<file path="config.mk">
export PLATFORM = ihp-sg13g2
export DESIGN_NAME = nibble_selector_fifo
export DESIGN_NICKNAME = d
export VERILOG_FILES = /design/src/rtl/nibble_selector_fifo.sv
export SDC_FILE = /design/constraint.sdc
export NUM_CORES = 1
export LEC_CHECK = 0
export BUFFER_PORTS_ARGS = -buffer_cell sg13g2_buf_2
export CAP_MARGIN = 20
export CORE_UTILIZATION = 40
export CTS_BUF_LIST = sg13g2_buf_8
export CTS_CLUSTER_DIAMETER = 80
export DETAILED_ROUTE_END_ITERATION = 10
export GPL_TIMING_DRIVEN = 0
export PLACE_DENSITY_LB_ADDON = 0.08
export SYNTH_ARGS = -nofsm -noshare
export SYNTH_HDL_FRONTEND = slang
export SYNTH_SLANG_ARGS = --single-unit
</file>
<file path="constraint.sdc">
create_clock -name CLK -period 2.15 [get_ports CLK]
set_clock_uncertainty 0.05 [all_clocks]
set_input_delay 0.1075 -clock CLK [delete_from_list [all_inputs] [get_ports CLK]]
set_output_delay 0.1075 -clock CLK [all_outputs]
set_load 0.05 [all_outputs]
</file>
<file path="src/rtl/nibble_selector_fifo.sv">
// nibble_selector_fifo: per-lane nibble extract + combine (select/xor/add)
// feeding a DEPTH-entry valid/ready output FIFO.
module nibble_selector_fifo #(
    parameter  int DATA_W = 32,
    parameter  int NIB_W  = 4,
    parameter  int LANES  = 4,
    parameter  int DEPTH  = 2,
    localparam int NIBS   = DATA_W / NIB_W,
    localparam int IDX_W  = (NIBS > 1) ? $clog2(NIBS) : 1,
    localparam int LVL_W  = $clog2(DEPTH + 1)
) (
    input  logic                   CLK,
    input  logic                   RESET,
    input  logic [DATA_W-1:0]      DATA_A,
    input  logic [DATA_W-1:0]      DATA_B,
    input  logic [LANES*IDX_W-1:0] SEL_A,
    input  logic [LANES*IDX_W-1:0] SEL_B,
    input  logic [LANES-1:0]       SEL,
    input  logic [1:0]             MODE,
    input  logic                   IN_VALID,
    output logic                   IN_READY,
    output logic [LANES*NIB_W-1:0] NIBBLE_OUT,
    output logic [LANES-1:0]       CARRY,
    output logic                   OUT_VALID,
    input  logic                   OUT_READY,
    output logic [LVL_W-1:0]       LEVEL,
    output logic                   ERR
);

    localparam int RES_W = LANES * NIB_W;
    localparam int ENT_W = RES_W + LANES;
    localparam int PTR_W = (DEPTH > 1) ? $clog2(DEPTH) : 1;

    logic [ENT_W-1:0] r_mem [DEPTH];
    logic [PTR_W-1:0] r_wr_ptr;
    logic [PTR_W-1:0] r_rd_ptr;
    logic [LVL_W-1:0] r_level;
    logic             r_err;

    logic [RES_W-1:0] w_res;
    logic [LANES-1:0] w_carry;
    logic [LANES-1:0] w_lane_oob;
    logic             w_bad_mode;
    logic             w_beat_err;
    logic             w_push;
    logic             w_pop;
    logic [ENT_W-1:0] w_head;

    for (genvar g = 0; g < LANES; g++) begin : g_lane
        logic [IDX_W-1:0] w_ia;
        logic [IDX_W-1:0] w_ib;
        logic             w_oob_a;
        logic             w_oob_b;
        logic [NIB_W-1:0] w_a;
        logic [NIB_W-1:0] w_b;
        logic [NIB_W:0]   w_sum;
        logic [NIB_W-1:0] w_r;
        logic             w_c;

        assign w_ia    = SEL_A[g*IDX_W +: IDX_W];
        assign w_ib    = SEL_B[g*IDX_W +: IDX_W];
        assign w_oob_a = ({1'b0, w_ia} >= (IDX_W+1)'(NIBS));
        assign w_oob_b = ({1'b0, w_ib} >= (IDX_W+1)'(NIBS));
        assign w_a     = w_oob_a ? '0 : NIB_W'(DATA_A >> (w_ia * NIB_W));
        assign w_b     = w_oob_b ? '0 : NIB_W'(DATA_B >> (w_ib * NIB_W));
        assign w_sum   = {1'b0, w_a} + {1'b0, w_b};

        // Combine this lane's two nibbles; reserved mode falls back to select
        always_comb begin
            w_r = SEL[g] ? w_b : w_a;
            w_c = 1'b0;
            unique case (MODE)
                2'b01:   w_r = w_a ^ w_b;
                2'b10:   {w_c, w_r} = w_sum;
                default: w_r = SEL[g] ? w_b : w_a;
            endcase
        end

        assign w_res[g*NIB_W +: NIB_W] = w_r;
        assign w_carry[g]              = w_c;
        assign w_lane_oob[g]           = w_oob_a | w_oob_b;
    end

    assign w_bad_mode = (MODE == 2'b11);
    assign w_beat_err = w_bad_mode | (|w_lane_oob);

    assign IN_READY  = !RESET && (r_level < LVL_W'(DEPTH));
    assign OUT_VALID = (r_level != '0);
    assign w_push    = IN_VALID & IN_READY;
    assign w_pop     = OUT_VALID & OUT_READY;

    assign w_head     = r_mem[r_rd_ptr];
    assign NIBBLE_OUT = w_head[RES_W-1:0];
    assign CARRY      = w_head[ENT_W-1 -: LANES];
    assign LEVEL      = r_level;
    assign ERR        = r_err;

    function automatic logic [PTR_W-1:0] f_next(input logic [PTR_W-1:0] p);
        return (p == PTR_W'(DEPTH - 1)) ? '0 : p + 1'b1;
    endfunction

    // FIFO storage, pointers, occupancy and sticky error; reset wipes all
    always_ff @(posedge CLK or posedge RESET) begin
        if (RESET) begin
            for (int i = 0; i < DEPTH; i++) begin
                r_mem[i] <= '0;
            end
            r_wr_ptr <= '0;
            r_rd_ptr <= '0;
            r_level  <= '0;
            r_err    <= 1'b0;
        end else begin
            if (w_push) begin
                r_mem[r_wr_ptr] <= {w_carry, w_res};
                r_wr_ptr        <= f_next(r_wr_ptr);
                if (w_beat_err) begin
                    r_err <= 1'b1;
                end
            end
            if (w_pop) begin
                r_rd_ptr <= f_next(r_rd_ptr);
            end
            unique case ({w_push, w_pop})
                2'b10:   r_level <= r_level + 1'b1;
                2'b01:   r_level <= r_level - 1'b1;
                default: r_level <= r_level;
            endcase
        end
    end

endmodule

</file>
# Word-level counts from Yosys, hierarchy flattened
# Cells that the tools add are included.
[totals]
regBits = 45
input_bits = 98
out_inout_bits = 25
elab_cells = 66
[classes]
addsub = 8
n_lt_le_gt_ge = 4
eq_ne = 5
n_shift = 8
muxes = 21
n_bitwise = 8
reduce_logical = 6
[op_table]
columns = ["op", "n"]
rows = [
  ["32-bit by 5-bit >> shifter with 4-bit output", 8],
  ["20-bit 2-to-1 mux", 4],
  ["40-bit bitwise mux", 1],
  ["4-bit case mux with 2 select lines", 4],
  ["4-bit by 4-bit adder with 5-bit output", 4],
  ["20-bit demux with 1-bit select", 1],
  ["4-bit 2-to-1 mux", 4],
  ["4-bit bitwise XOR", 4],
  ["2-bit equality test, second input constant", 3],
  ["1-bit 2-to-1 mux", 6],
  ["2-bit by 1-bit equality test with 1-bit output, second input constant", 2],
  ["2-bit >= comparator, second input constant", 2],
  ["1-bit NOT with 2-bit output", 2],
  ["2-bit case mux with 2 select lines", 1],
  ["2-bit nonzero test", 2],
  ["1-bit adder, second input constant", 2],
  ["2-bit by 1-bit adder with 2-bit output, second input constant", 1],
  ["1-bit bitwise AND", 2],
  ["1-bit logical AND", 2],
  ["2-bit by 1-bit < comparator with 1-bit output, second input constant", 1],
  ["2-bit < comparator, second input constant", 1],
  ["2-bit AND reduction", 1],
  ["2-bit by 1-bit subtractor with 2-bit output, second input constant", 1],
  ["1-bit logical NOT", 1],
]

# Longest topological paths before layout
# Gate-level depths: netlist of the first run.
[logic_depth]
depth_word = 6
depth_mapped = 11
ltp_nobuf = 8

# Worst setup path before layout of the first run
# OpenSTA, ideal clock, no wires.
[synth_timing]
path_kind = "input -> register"
from = "input RESET"
to = "register r_mem[2] in the netlist's numbering"
setup_time_ns = 0.130
t_arrival_ns = 1.699
required_ns = 1.970
path_slack_ns = 0.270
path_stages = 6
n_path_buf = 1
cell_sequence = "inv_1 > nand2_1 > nor2_1 > nand2_1 > buf_1 > o21ai_1"
[synth_via]
elab_chain_len = 3
[synth_lines]
columns = ["element", "line_no", "source"]
rows = [
  ["start: declaration", "13", "input logic RESET,"],
  ["1-bit logical NOT (no line)", "n/a", ""],
  ["1-bit logical AND", "87", "assign IN_READY = !RESET && (r_level < LVL_W'(DEPTH));"],
  ["1-bit bitwise AND", "89", "assign w_push = IN_VALID & IN_READY;"],
  ["end signal: indexed assignment", "114", "r_mem[r_wr_ptr] <= {w_carry, w_res};"],
  ["end: declaration", "34", "logic [ENT_W-1:0] r_mem [DEPTH];"],
]
# Every way passes these cells.
# A chain may end at the register's enable or synchronous reset.

# Final worst setup path of the first run
[layout_timing]
from = "input RESET"
to = "register r_mem[3] in the netlist's numbering"
# The elaborated chain is that of the path after synthesis.

==> impl_metrics.toml, run 1 <==
[sta]
fanout_violations = 0
grt_setup_unrepaired = "false"
max_freq_mhz = 596
fin_tns_setup_ns = 0
final.min_clock_period_ns = 1.68
finalCritPeriodShare_pct = 78.0
maxSlewHeadroom_pct = 84.4
hold_viol_final = 0
timing_max_transition_violations_final = 0
tightest_slew_ns = 0.392
timing.final.setup_violations = 0

[die]
core_region_area_um2 = 22100
std_cell_rows = 39
floorplan.tapcells = 0
io_pins = 123
floorplan.initialDensity_pct = 40.9
die_width_um = 185
fp.dieArea_um2 = 34300
die-height_um = 185

[logic_synthesis]
synth_seq_area_share_pct = 24.4
synth_cell_type_count = 35
postSynthRegisterBits = 45
post_synthesis_cell_count = 518
ys_warnings = 1
postSynth.topFlopCell = "dfrbpq_1"
mappedNetlistNets = 616
avg_inst_size_synth_um2 = 17.4
synthesis.area_um2 = 9030

[cts]
ctsLongestPathBuffers = 2
clock-root-buffer = "buf_8"
cts_resized = 0
worstSkewPairLatency_ns = 0.17
cts_buffers = 9
post-cts-setup-buffer-count = 0
tritoncts_num_sinks = 45
cts_tree = "done"
post_cts_hold_buffer_count = 0
cts.reportedPaths.clkPinSlew_ns = 0.03
cts-htree-levels = 3

[routing]
route.vias.total = 4445
drt.antenna.violating_nets = 0
routed_wire_length_per_instance_um = 34.5
wl_metal4_um = 589
metal3WireLength_um = 10800
detail_route.first_pass.iterations = 5
drcViolationCount = 0
detail_route.wirelength.metal2_um = 11000
finalWirelength_um = 22500
drt-vias-per-instance = 6.84
initialDrtViolationCount = 293

[worst_setup_path]
worst-path-stages = 10
worstSetupPathType = "in2reg"
rr_endpoint = "r_mem[3]$_DFFE_PP0P_"
worstPathCellList = "buf_2, inv_1, buf_1, buf_1, nand2_1, nor2_1, nand2_1, buf_1, buf_1, o21ai_1"
r2r_start = "LEVEL[1]$_DFFE_PP0P_"
crit_path_frequent_cell = "buf_1"
r2r_setup_slack_ns = 0.66
cp-start-kind = "input port"
cp_data_arrival_time_ns = 1.66
worstPathBufferInverterCount = 6
critical_path_peak_fanout = 8
worst_r2r_path_depth = 6
slowest_delay_ns = 0.28
cp-end-kind = "flip-flop"
worst_path_slowest_cell = "nand2_1"
crit_family = "buffers and inverters"
worst-endpoint-required_ns = 2.13

[grt]
globalRoute.totalOverflow = 0
grt_first_pass_wirelength_um = 33400
grt_usage_pct = 8.68
maximum_number_of_pins_on_one_net_before_global_route_repair = 9
grt_pass1_vias = 4725
antenna_violations_before_repair = 0

[hold_path]
whs_path_depth = 3
hold_class = "in2reg"
hold_path_end = "r_rd_ptr$_DFFE_PP0P_"
min-delay-start = "OUT_READY"

[layout]
num_antenna_cells = 0
final_nets = 747
final_layout_size_suffix_gt1_share_pct = 22.3
area.growth.synth_to_final_pct = 14.1

[pwr]
total_power_mw = 4.17
max-vdd-ir-drop_uv = 5580
pwr_density_cell_nw_per_um2 = 405
static_leakage_nw = 797

[status]
run_status = "finished, final reports clean"

[job]
max-cap-violations = 0

[placement]
io_buffer_count = 96
dp_hpwl_um = 18700
place.gp.congestion = 0.590
[kinds of logic after synthesis]
logic type             count (synthesis)  synth area share, %
multiplexers                         128                 40.0
buffers and inverters                 68                 7.53
AND/OR/NAND/NOR                      160                 15.0
flip-flops                            45                 24.4
XOR/XNOR                               7                 1.13
AO/OA/AOI/OAI                        110                 11.9
[per-layer routing]
layer,up-vias,GRT usage [%],share of wire [%]
Metal3,103,14.9,48
Metal2,2034,20.3,49
Metal5,-,0,0
Metal1,2308,-,-
Metal4,0,0.0393,2.6
[cells in the final DEF (no fill, tap or decap), types with 4 or more instances in the layout]
cell	count
buf_2	108
o21ai_1	66
mux4_1	64
mux2_1	55
nand2_1	55
buf_1	49
dfrbpq_1	45
nor2_1	32
a21oi_1	25
inv_1	20
buf_8	16
and2_1	13
nand3_1	12
mux2_2	9
a221oi_1	9
nand2b_1	9
or2_1	7
nand4_1	7
buf_4	6
nor2b_1	6
a22oi_1	5
nor3_1	5
xor2_1	4
a21o_1	4
[how the worst max path moves through the flow]
stage / from / endpoint / slack, ns
2_1_floorplan: RESET / r_mem[2]$_DFFE_PP0P_ / 0.27
3_3_place_gp: RESET / r_mem[2]$_DFFE_PP0P_ / -0.46
3_5_place_dp: RESET / r_mem[3]$_DFFE_PP0P_ / 0.29
4_1_cts: RESET / r_mem[3]$_DFFE_PP0P_ / 0.46
5_1_grt: RESET / r_mem[3]$_DFFE_PP0P_ / 0.27
6_report: RESET / r_mem[3]$_DFFE_PP0P_ / 0.47
[state kept, by name (all words and copies together), names as in the netlist]
register / count
ERR: 1
r_rd_ptr: 1
r_wr_ptr: 1
LEVEL: 2
r_mem: 40
[layout make-up]
type,count,area (µm²)
fillers,1321,11800
multi-input cells,405,6150
flip-flops and latches,45,2200
repair buffers,120,1050
plain buffers,51,588
clock buffers,9,212
inverters,17,92.5
clock inverters,3,16.3
[cells in the mapped netlist, types with 2 or more instances]
library cell / count / area, µm²
a21o_1: 4 / 50.8
a21oi_1: 25 / 227
a221oi_1: 9 / 131
a22oi_1: 5 / 54.2
and2_1: 13 / 118
and3_1: 3 / 38.1
buf_1: 25 / 181
buf_2: 12 / 109
buf_4: 6 / 87.1
buf_8: 7 / 165
dfrbpq_1: 45 / 2200
inv_1: 17 / 92.5
mux2_1: 55 / 998
mux2_2: 9 / 180
mux4_1: 64 / 2440
nand2_1: 55 / 399
nand2b_1: 9 / 81.6
nand3_1: 12 / 109
nand3b_1: 2 / 25.4
nand4_1: 7 / 76.2
nor2_1: 32 / 232
nor2_2: 2 / 21.8
nor2b_1: 6 / 54.4
nor3_1: 5 / 45.4
nor4_1: 3 / 32.7
o21ai_1: 66 / 599
or2_1: 7 / 63.5
xnor2_1: 3 / 43.5
xor2_1: 4 / 58.1
[worst reg2reg max path, delay by kind of cell, from the launching register on]
kind | cells | stage delay (ns)
flip-flops | 1 | 0.18
buffers and inverters | 3 | 0.46
AO/OA/AOI/OAI | 1 | 0.14
AND/OR/NAND/NOR | 2 | 0.52
[per-stage QoR]
stage          utilization, %  cell area [µm²]  setup slack [ns]  std cells  hold WS [ns]
4_1_cts                  46.7            10300             0.465        650        0.0876
6_report                 46.7            10300             0.472        650        0.0940
3_5_place_dp             45.6            10100             0.286        638         0.225
3_3_place_gp             44.8             9900            -0.455        614         0.220
5_1_grt                  46.7            10300             0.269        650        0.0972
2_1_floorplan               -             9030             0.270        518         0.172
[report_power, final]
part | total, mW | internal [mW] | switching (mW)
clock | 0.516 | 0.311 | 0.204
sequential | 1.74 | 1.63 | 0.117
combinational | 1.91 | 0.816 | 1.10
Note: power is estimated with default switching activity, not from simulation.
==> run 2, diff against run 1 <==
==> constraint.sdc (replaced) <==
create_clock -name CLK -period 1.5 [get_ports CLK]
set_clock_uncertainty 0.05 [all_clocks]
set_input_delay 0.075 -clock CLK [delete_from_list [all_inputs] [get_ports CLK]]
set_output_delay 0.075 -clock CLK [all_outputs]
set_load 0.05 [all_outputs]
==> impl_metrics.toml, run 2 (synthesized netlist as in run 1, its figures left out) <==
[routing]
drt-vias-per-instance = 6.80
routed.top_layer = "Metal4"
wl_metal4_um = 527
detail_route.wirelength.metal2_um = 11600
drt.antenna.violating_nets = 0
drcViolationCount = 0
finalWirelength_um = 23000
metal3WireLength_um = 10800
route.vias.total = 4506
routed_wire_length_per_instance_um = 34.6
detail_route.first_pass.iterations = 4
initialDrtViolationCount = 261

[worst_setup_path]
r2r_setup_slack_ns = 0.23
r2r_start = "LEVEL[1]$_DFFE_PP0P_"
worst_path_slowest_cell = "mux4_1"
critical_path_peak_fanout = 8
worst_r2r_path_depth = 7
setup.worst_path.end = "r_mem[14]$_DFFE_PP0P_"
worstPathCellList = "buf_8, mux4_1, mux2_1, or2_1, a21o_1, buf_2, or2_1, and2_1, a221oi_1, mux2_1"
cp_data_arrival_time_ns = 1.46
cp-end-kind = "flip-flop"
worstPathBufferInverterCount = 2
worst-path-stages = 10
worst_setup_startpoint = "SEL_B[9]"
rr_endpoint = "r_mem[16]$_DFFE_PP0P_"
crit_family = "multiplexers"
slowest_delay_ns = 0.22
cp-start-kind = "input port"
worst-endpoint-required_ns = 1.50
worstSetupPathType = "in2reg"

[pwr]
max-vdd-ir-drop_uv = 7160
static_leakage_nw = 783
cellInternalPower_mw = 3.99
comb_power_share_pct = 46.4
p_seq_share_pct = 41.2
netSwitchingPower_mw = 2.07
share_clk_of_total_power_pct = 12.4
pwr_density_cell_nw_per_um2 = 572
power_switching_share_pct = 34.2
total_power_mw = 6.06

[cts]
post_cts_hold_buffer_count = 0
ctsLongestPathBuffers = 2
cts_tree = "done"
clock-root-buffer = "buf_8"
cts.reportedPaths.clkPinSlew_ns = 0.03
cts-htree-levels = 3
tritoncts_num_sinks = 45
cts_buffers = 9
worstSkewPairLatency_ns = 0.17

[sta]
tightest_slew_ns = 0.291
timing.final.setup_violations = 0
finalWorstSetupSlack_ns = 0.0418
max_freq_mhz = 686
hold_viol_final = 0
finalCritPeriodShare_pct = 97.2
maxSlewHeadroom_pct = 88.4
finalHoldWorstSlack_ns = 0.0657
final.min_clock_period_ns = 1.46
timing_max_transition_violations_final = 0
fanout_violations = 0
grt_setup_unrepaired = "true"

[placement]
io_buffer_count = 96
dp_hpwl_um = 18700
post_detailed_placement_cell_area_um2 = 10100
place.gp.congestion = 0.600
place_inst = 637
post-place-ws_ns = -0.322

[layout]
finish.cell_count_without_fillers = 663
layout_commonest_cell = "buf_2"
num_antenna_cells = 0
mostFrequentLayoutCells = "buf_2 (109), o21ai_1 (66), mux4_1 (64)"
final_layout_size_suffix_gt1_share_pct = 24.7
final_nets = 760
area.growth.synth_to_final_pct = 17.3
final_cell_area_um2 = 10600
largest_register_ff_count = 40
largest-register = "r_mem"

[grt]
globalRoute.totalOverflow = 0
grt_pass1_vias = 4784
grt_usage_pct = 8.83
grt_first_pass_wirelength_um = 34100
antenna_violations_before_repair = 0
maximum_number_of_pins_on_one_net_before_global_route_repair = 9

[die]
io_pins = 123
die_width_um = 185
std_cell_rows = 39
floorplan.tapcells = 0
core_region_area_um2 = 22100
die-height_um = 185
floorplan.initialDensity_pct = 40.9
fp.dieArea_um2 = 34300

[job]
max-cap-violations = 0

[hold_path]
hold_class = "in2reg"

[status]
run_status = "finished, final reports clean"
-- run 2: how the worst min path moves through the flow --
stage                                       end                   from  cells after the start  slack [ns]
final                      r_rd_ptr$_DFFE_PP0P_              OUT_READY                      3        0.07
after CTS                  r_rd_ptr$_DFFE_PP0P_              OUT_READY                      3        0.06
after detailed placement        ERR$_DFFE_PP0P_        ERR$_DFFE_PP0P_                      1        0.22
after floorplan            r_rd_ptr$_DFFE_PP0P_              OUT_READY                      2        0.14
after global placement    r_mem[23]$_DFFE_PP0P_  r_mem[23]$_DFFE_PP0P_                      2        0.22
after global routing       r_rd_ptr$_DFFE_PP0P_              OUT_READY                      3        0.06
-- run 2: cell type report --
type	instances	area, µm²
Fill cell	1321	11500
Multi-Input combinational cell	405	6180
Sequential cell	45	2200
Timing Repair Buffer	133	1160
Buffer	51	728
Clock buffer	9	212
Inverter	17	94.3
Clock inverter	3	16.3
-- run 2: timing repair --
item,4_1_cts,5_1_grt
endpoints found under the setup margin,25,29
pin swaps,2,15
setup buffers,0,14
cloned,0,0
resized for setup,3,25
-- run 2: power by group through the flow --
stage                     Clock [mW]  Combinational (mW)  Sequential (mW)
final                          0.752                2.81             2.50
after global placement             0                2.71             2.50
after floorplan                    0                2.01             2.48
after CTS                      0.768                2.78             2.50
after global routing           0.819                3.03             2.54
after detailed placement           0                2.77             2.51
-- run 2: tightest hold or removal path, stage by stage --
cell     delay, ns
buf_2         0.07
nand2_1       0.05
xnor2_1       0.05
-- run 2: routing by layer --
metal	GRT usage, %	vias to the layer above
Metal1	-	2332
Metal2	21.1	2080
Metal3	14.8	94
Metal4	0	0
Metal5	0	-
-- run 2: stage by stage --
stage	TNS, ns	util, %
after global placement	-12.17	44.9
final	0	48.0
after detailed placement	-8.33	45.6
after floorplan	0	-
after global routing	-0.0528	48.0
after CTS	0	46.7
==> run 3, diff against run 2 <==
--- a/config.mk
+++ b/config.mk
@@ -13,6 +13,7 @@
 export DETAILED_ROUTE_END_ITERATION = 10
 export GPL_TIMING_DRIVEN = 0
 export PLACE_DENSITY_LB_ADDON = 0.08
+export REMOVE_ABC_BUFFERS = 1
 export SYNTH_ARGS = -nofsm -noshare
 export SYNTH_HDL_FRONTEND = slang
 export SYNTH_SLANG_ARGS = --single-unit
==> impl_metrics.toml, run 3 (synthesized netlist as in run 1, its figures left out) <==
[routing]
drcViolationCount = 0
routed_wire_length_per_instance_um = 33.4
initialDrtViolationCount = 297
drt.antenna.violating_nets = 0
wl_metal4_um = 977
route.vias.total = 4413
finalWirelength_um = 22000
detail_route.first_pass.iterations = 4
detail_route.wirelength.metal2_um = 10400
metal3WireLength_um = 10600
drt-vias-per-instance = 6.70

[die]
floorplan.initialDensity_pct = 40.9
floorplan.tapcells = 0
fp.dieArea_um2 = 34300
die_width_um = 185
std_cell_rows = 39
io_pins = 123
die-height_um = 185
core_region_area_um2 = 22100

[worst_setup_path]
worstSetupPathType = "in2reg"
critical_path_peak_fanout = 8
worst-endpoint-required_ns = 1.49
cp-start-kind = "input port"
cp-end-kind = "flip-flop"
cp_data_arrival_time_ns = 1.41
worst_r2r_path_depth = 5

[cts]
tritoncts_num_sinks = 45
cts.reportedPaths.clkPinSlew_ns = 0.03
clock-root-buffer = "buf_8"
ctsLongestPathBuffers = 2
cts_tree = "done"
worstSkewPairLatency_ns = 0.17
post_cts_hold_buffer_count = 0
cts-htree-levels = 3
cts_buffers = 9

[sta]
hold_viol_final = 0
finalCritPeriodShare_pct = 94.7
timing_max_transition_violations_final = 0
max_freq_mhz = 704
finalHoldWorstSlack_ns = 0.0548
tightest_slew_ns = 0.302
maxSlewHeadroom_pct = 87.9
finalWorstSetupSlack_ns = 0.0802
timing.final.setup_violations = 0
final.min_clock_period_ns = 1.42
fanout_violations = 0

[pwr]
static_leakage_nw = 790
total_power_mw = 6.02
max-vdd-ir-drop_uv = 6690
pwr_density_cell_nw_per_um2 = 570

[placement]
place.gp.congestion = 0.623
dp_hpwl_um = 17800
post-place-ws_ns = -0.463
place_inst = 623
io_buffer_count = 122

[layout]
area.growth.synth_to_final_pct = 16.8
num_antenna_cells = 0
layout_commonest_cell = "buf_2"
finish.cell_count_without_fillers = 659
final_nets = 756
mostFrequentLayoutCells = "buf_2 (117), o21ai_1 (66), mux4_1 (64)"
final_layout_size_suffix_gt1_share_pct = 25.5
largest_register_ff_count = 40
largest-register = "r_mem"
postLayoutCoreUtil_pct = 47.8

[grt]
grt_first_pass_wirelength_um = 32600
grt_usage_pct = 8.40
antenna_violations_before_repair = 0
grt_pass1_vias = 4630
globalRoute.totalOverflow = 0
maximum_number_of_pins_on_one_net_before_global_route_repair = 9

[job]
max-cap-violations = 0

[hold_path]
hold_class = "in2reg"
whs_path_depth = 3

[status]
run_status = "finished, final reports clean"
-- run 3: changes by cell type in the layout (fill, tap and decap cells not counted), moves of 2 or more --
cell / delta
buf_4: -6
buf_8: +2
buf_1: -8
buf_2: +8
-- run 3: worst max-delay path, cell delays in order --
cell     delay (ns)
buf_16         0.06
mux4_1         0.22
mux2_2         0.17
a22oi_1        0.16
o21ai_1        0.17
and3_1         0.12
o21ai_1        0.10
nand4_1        0.14
buf_4          0.11
o21ai_1        0.07
-- run 3: layout make-up --
class,instances,area [µm²]
clock buffers,9,212
clock inverters,3,16.3
fillers,1298,11500
inverters,17,96.2
multi-input cells,405,6160
flip-flops and latches,45,2200
repair buffers,180,1860
-- run 3: power by group --
group,switching (mW),internal (mW)
combinational,1.58,1.21
sequential,0.161,2.33
clock,0.295,0.447
-- run 3: final timing paths --
check                                startpoint                    end  slack, ns
min                                   OUT_READY   r_rd_ptr$_DFFE_PP0P_       0.05
min reg2reg                     ERR$_DFFE_PP0P_        ERR$_DFFE_PP0P_       0.23
max in group asynchronous                 RESET  r_mem[20]$_DFFE_PP0P_       0.70
max                                    SEL_B[0]  r_mem[23]$_DFFE_PP0P_       0.08
max reg2reg                LEVEL[1]$_DFFE_PP0P_  r_mem[32]$_DFFE_PP0P_       0.34
min in group asynchronous                 RESET  r_mem[31]$_DFFE_PP0P_       0.15
-- run 3: what timing repair did --
item                                    in CTS  in global routing
pin swaps                                    9                 15
gates resized for setup                     19                 25
endpoints found under the setup margin      38                 23
setup buffers                               10                 16
gates cloned                                 0                  0
-- run 3: routing by layer --
| metal | share of wire [%] | GRT usage (%) | vias to the layer above |
|---|---|---|---|
| Metal4 | 4.4 | 0.210 | 0 |
| Metal1 | - | - | 2323 |
| Metal3 | 48 | 14.2 | 104 |
| Metal2 | 47 | 19.7 | 1986 |
| Metal5 | 0 | 0 | - |
-- run 3: stage by stage --
step	TNS (ns)	cell area, µm²
5_1_grt	-0.00698	10600
3_3_place_gp	-49.43	9550
2_1_floorplan	-18.17	8440
6_report	0	10600
4_1_cts	0	10200
3_5_place_dp	-14.38	9800
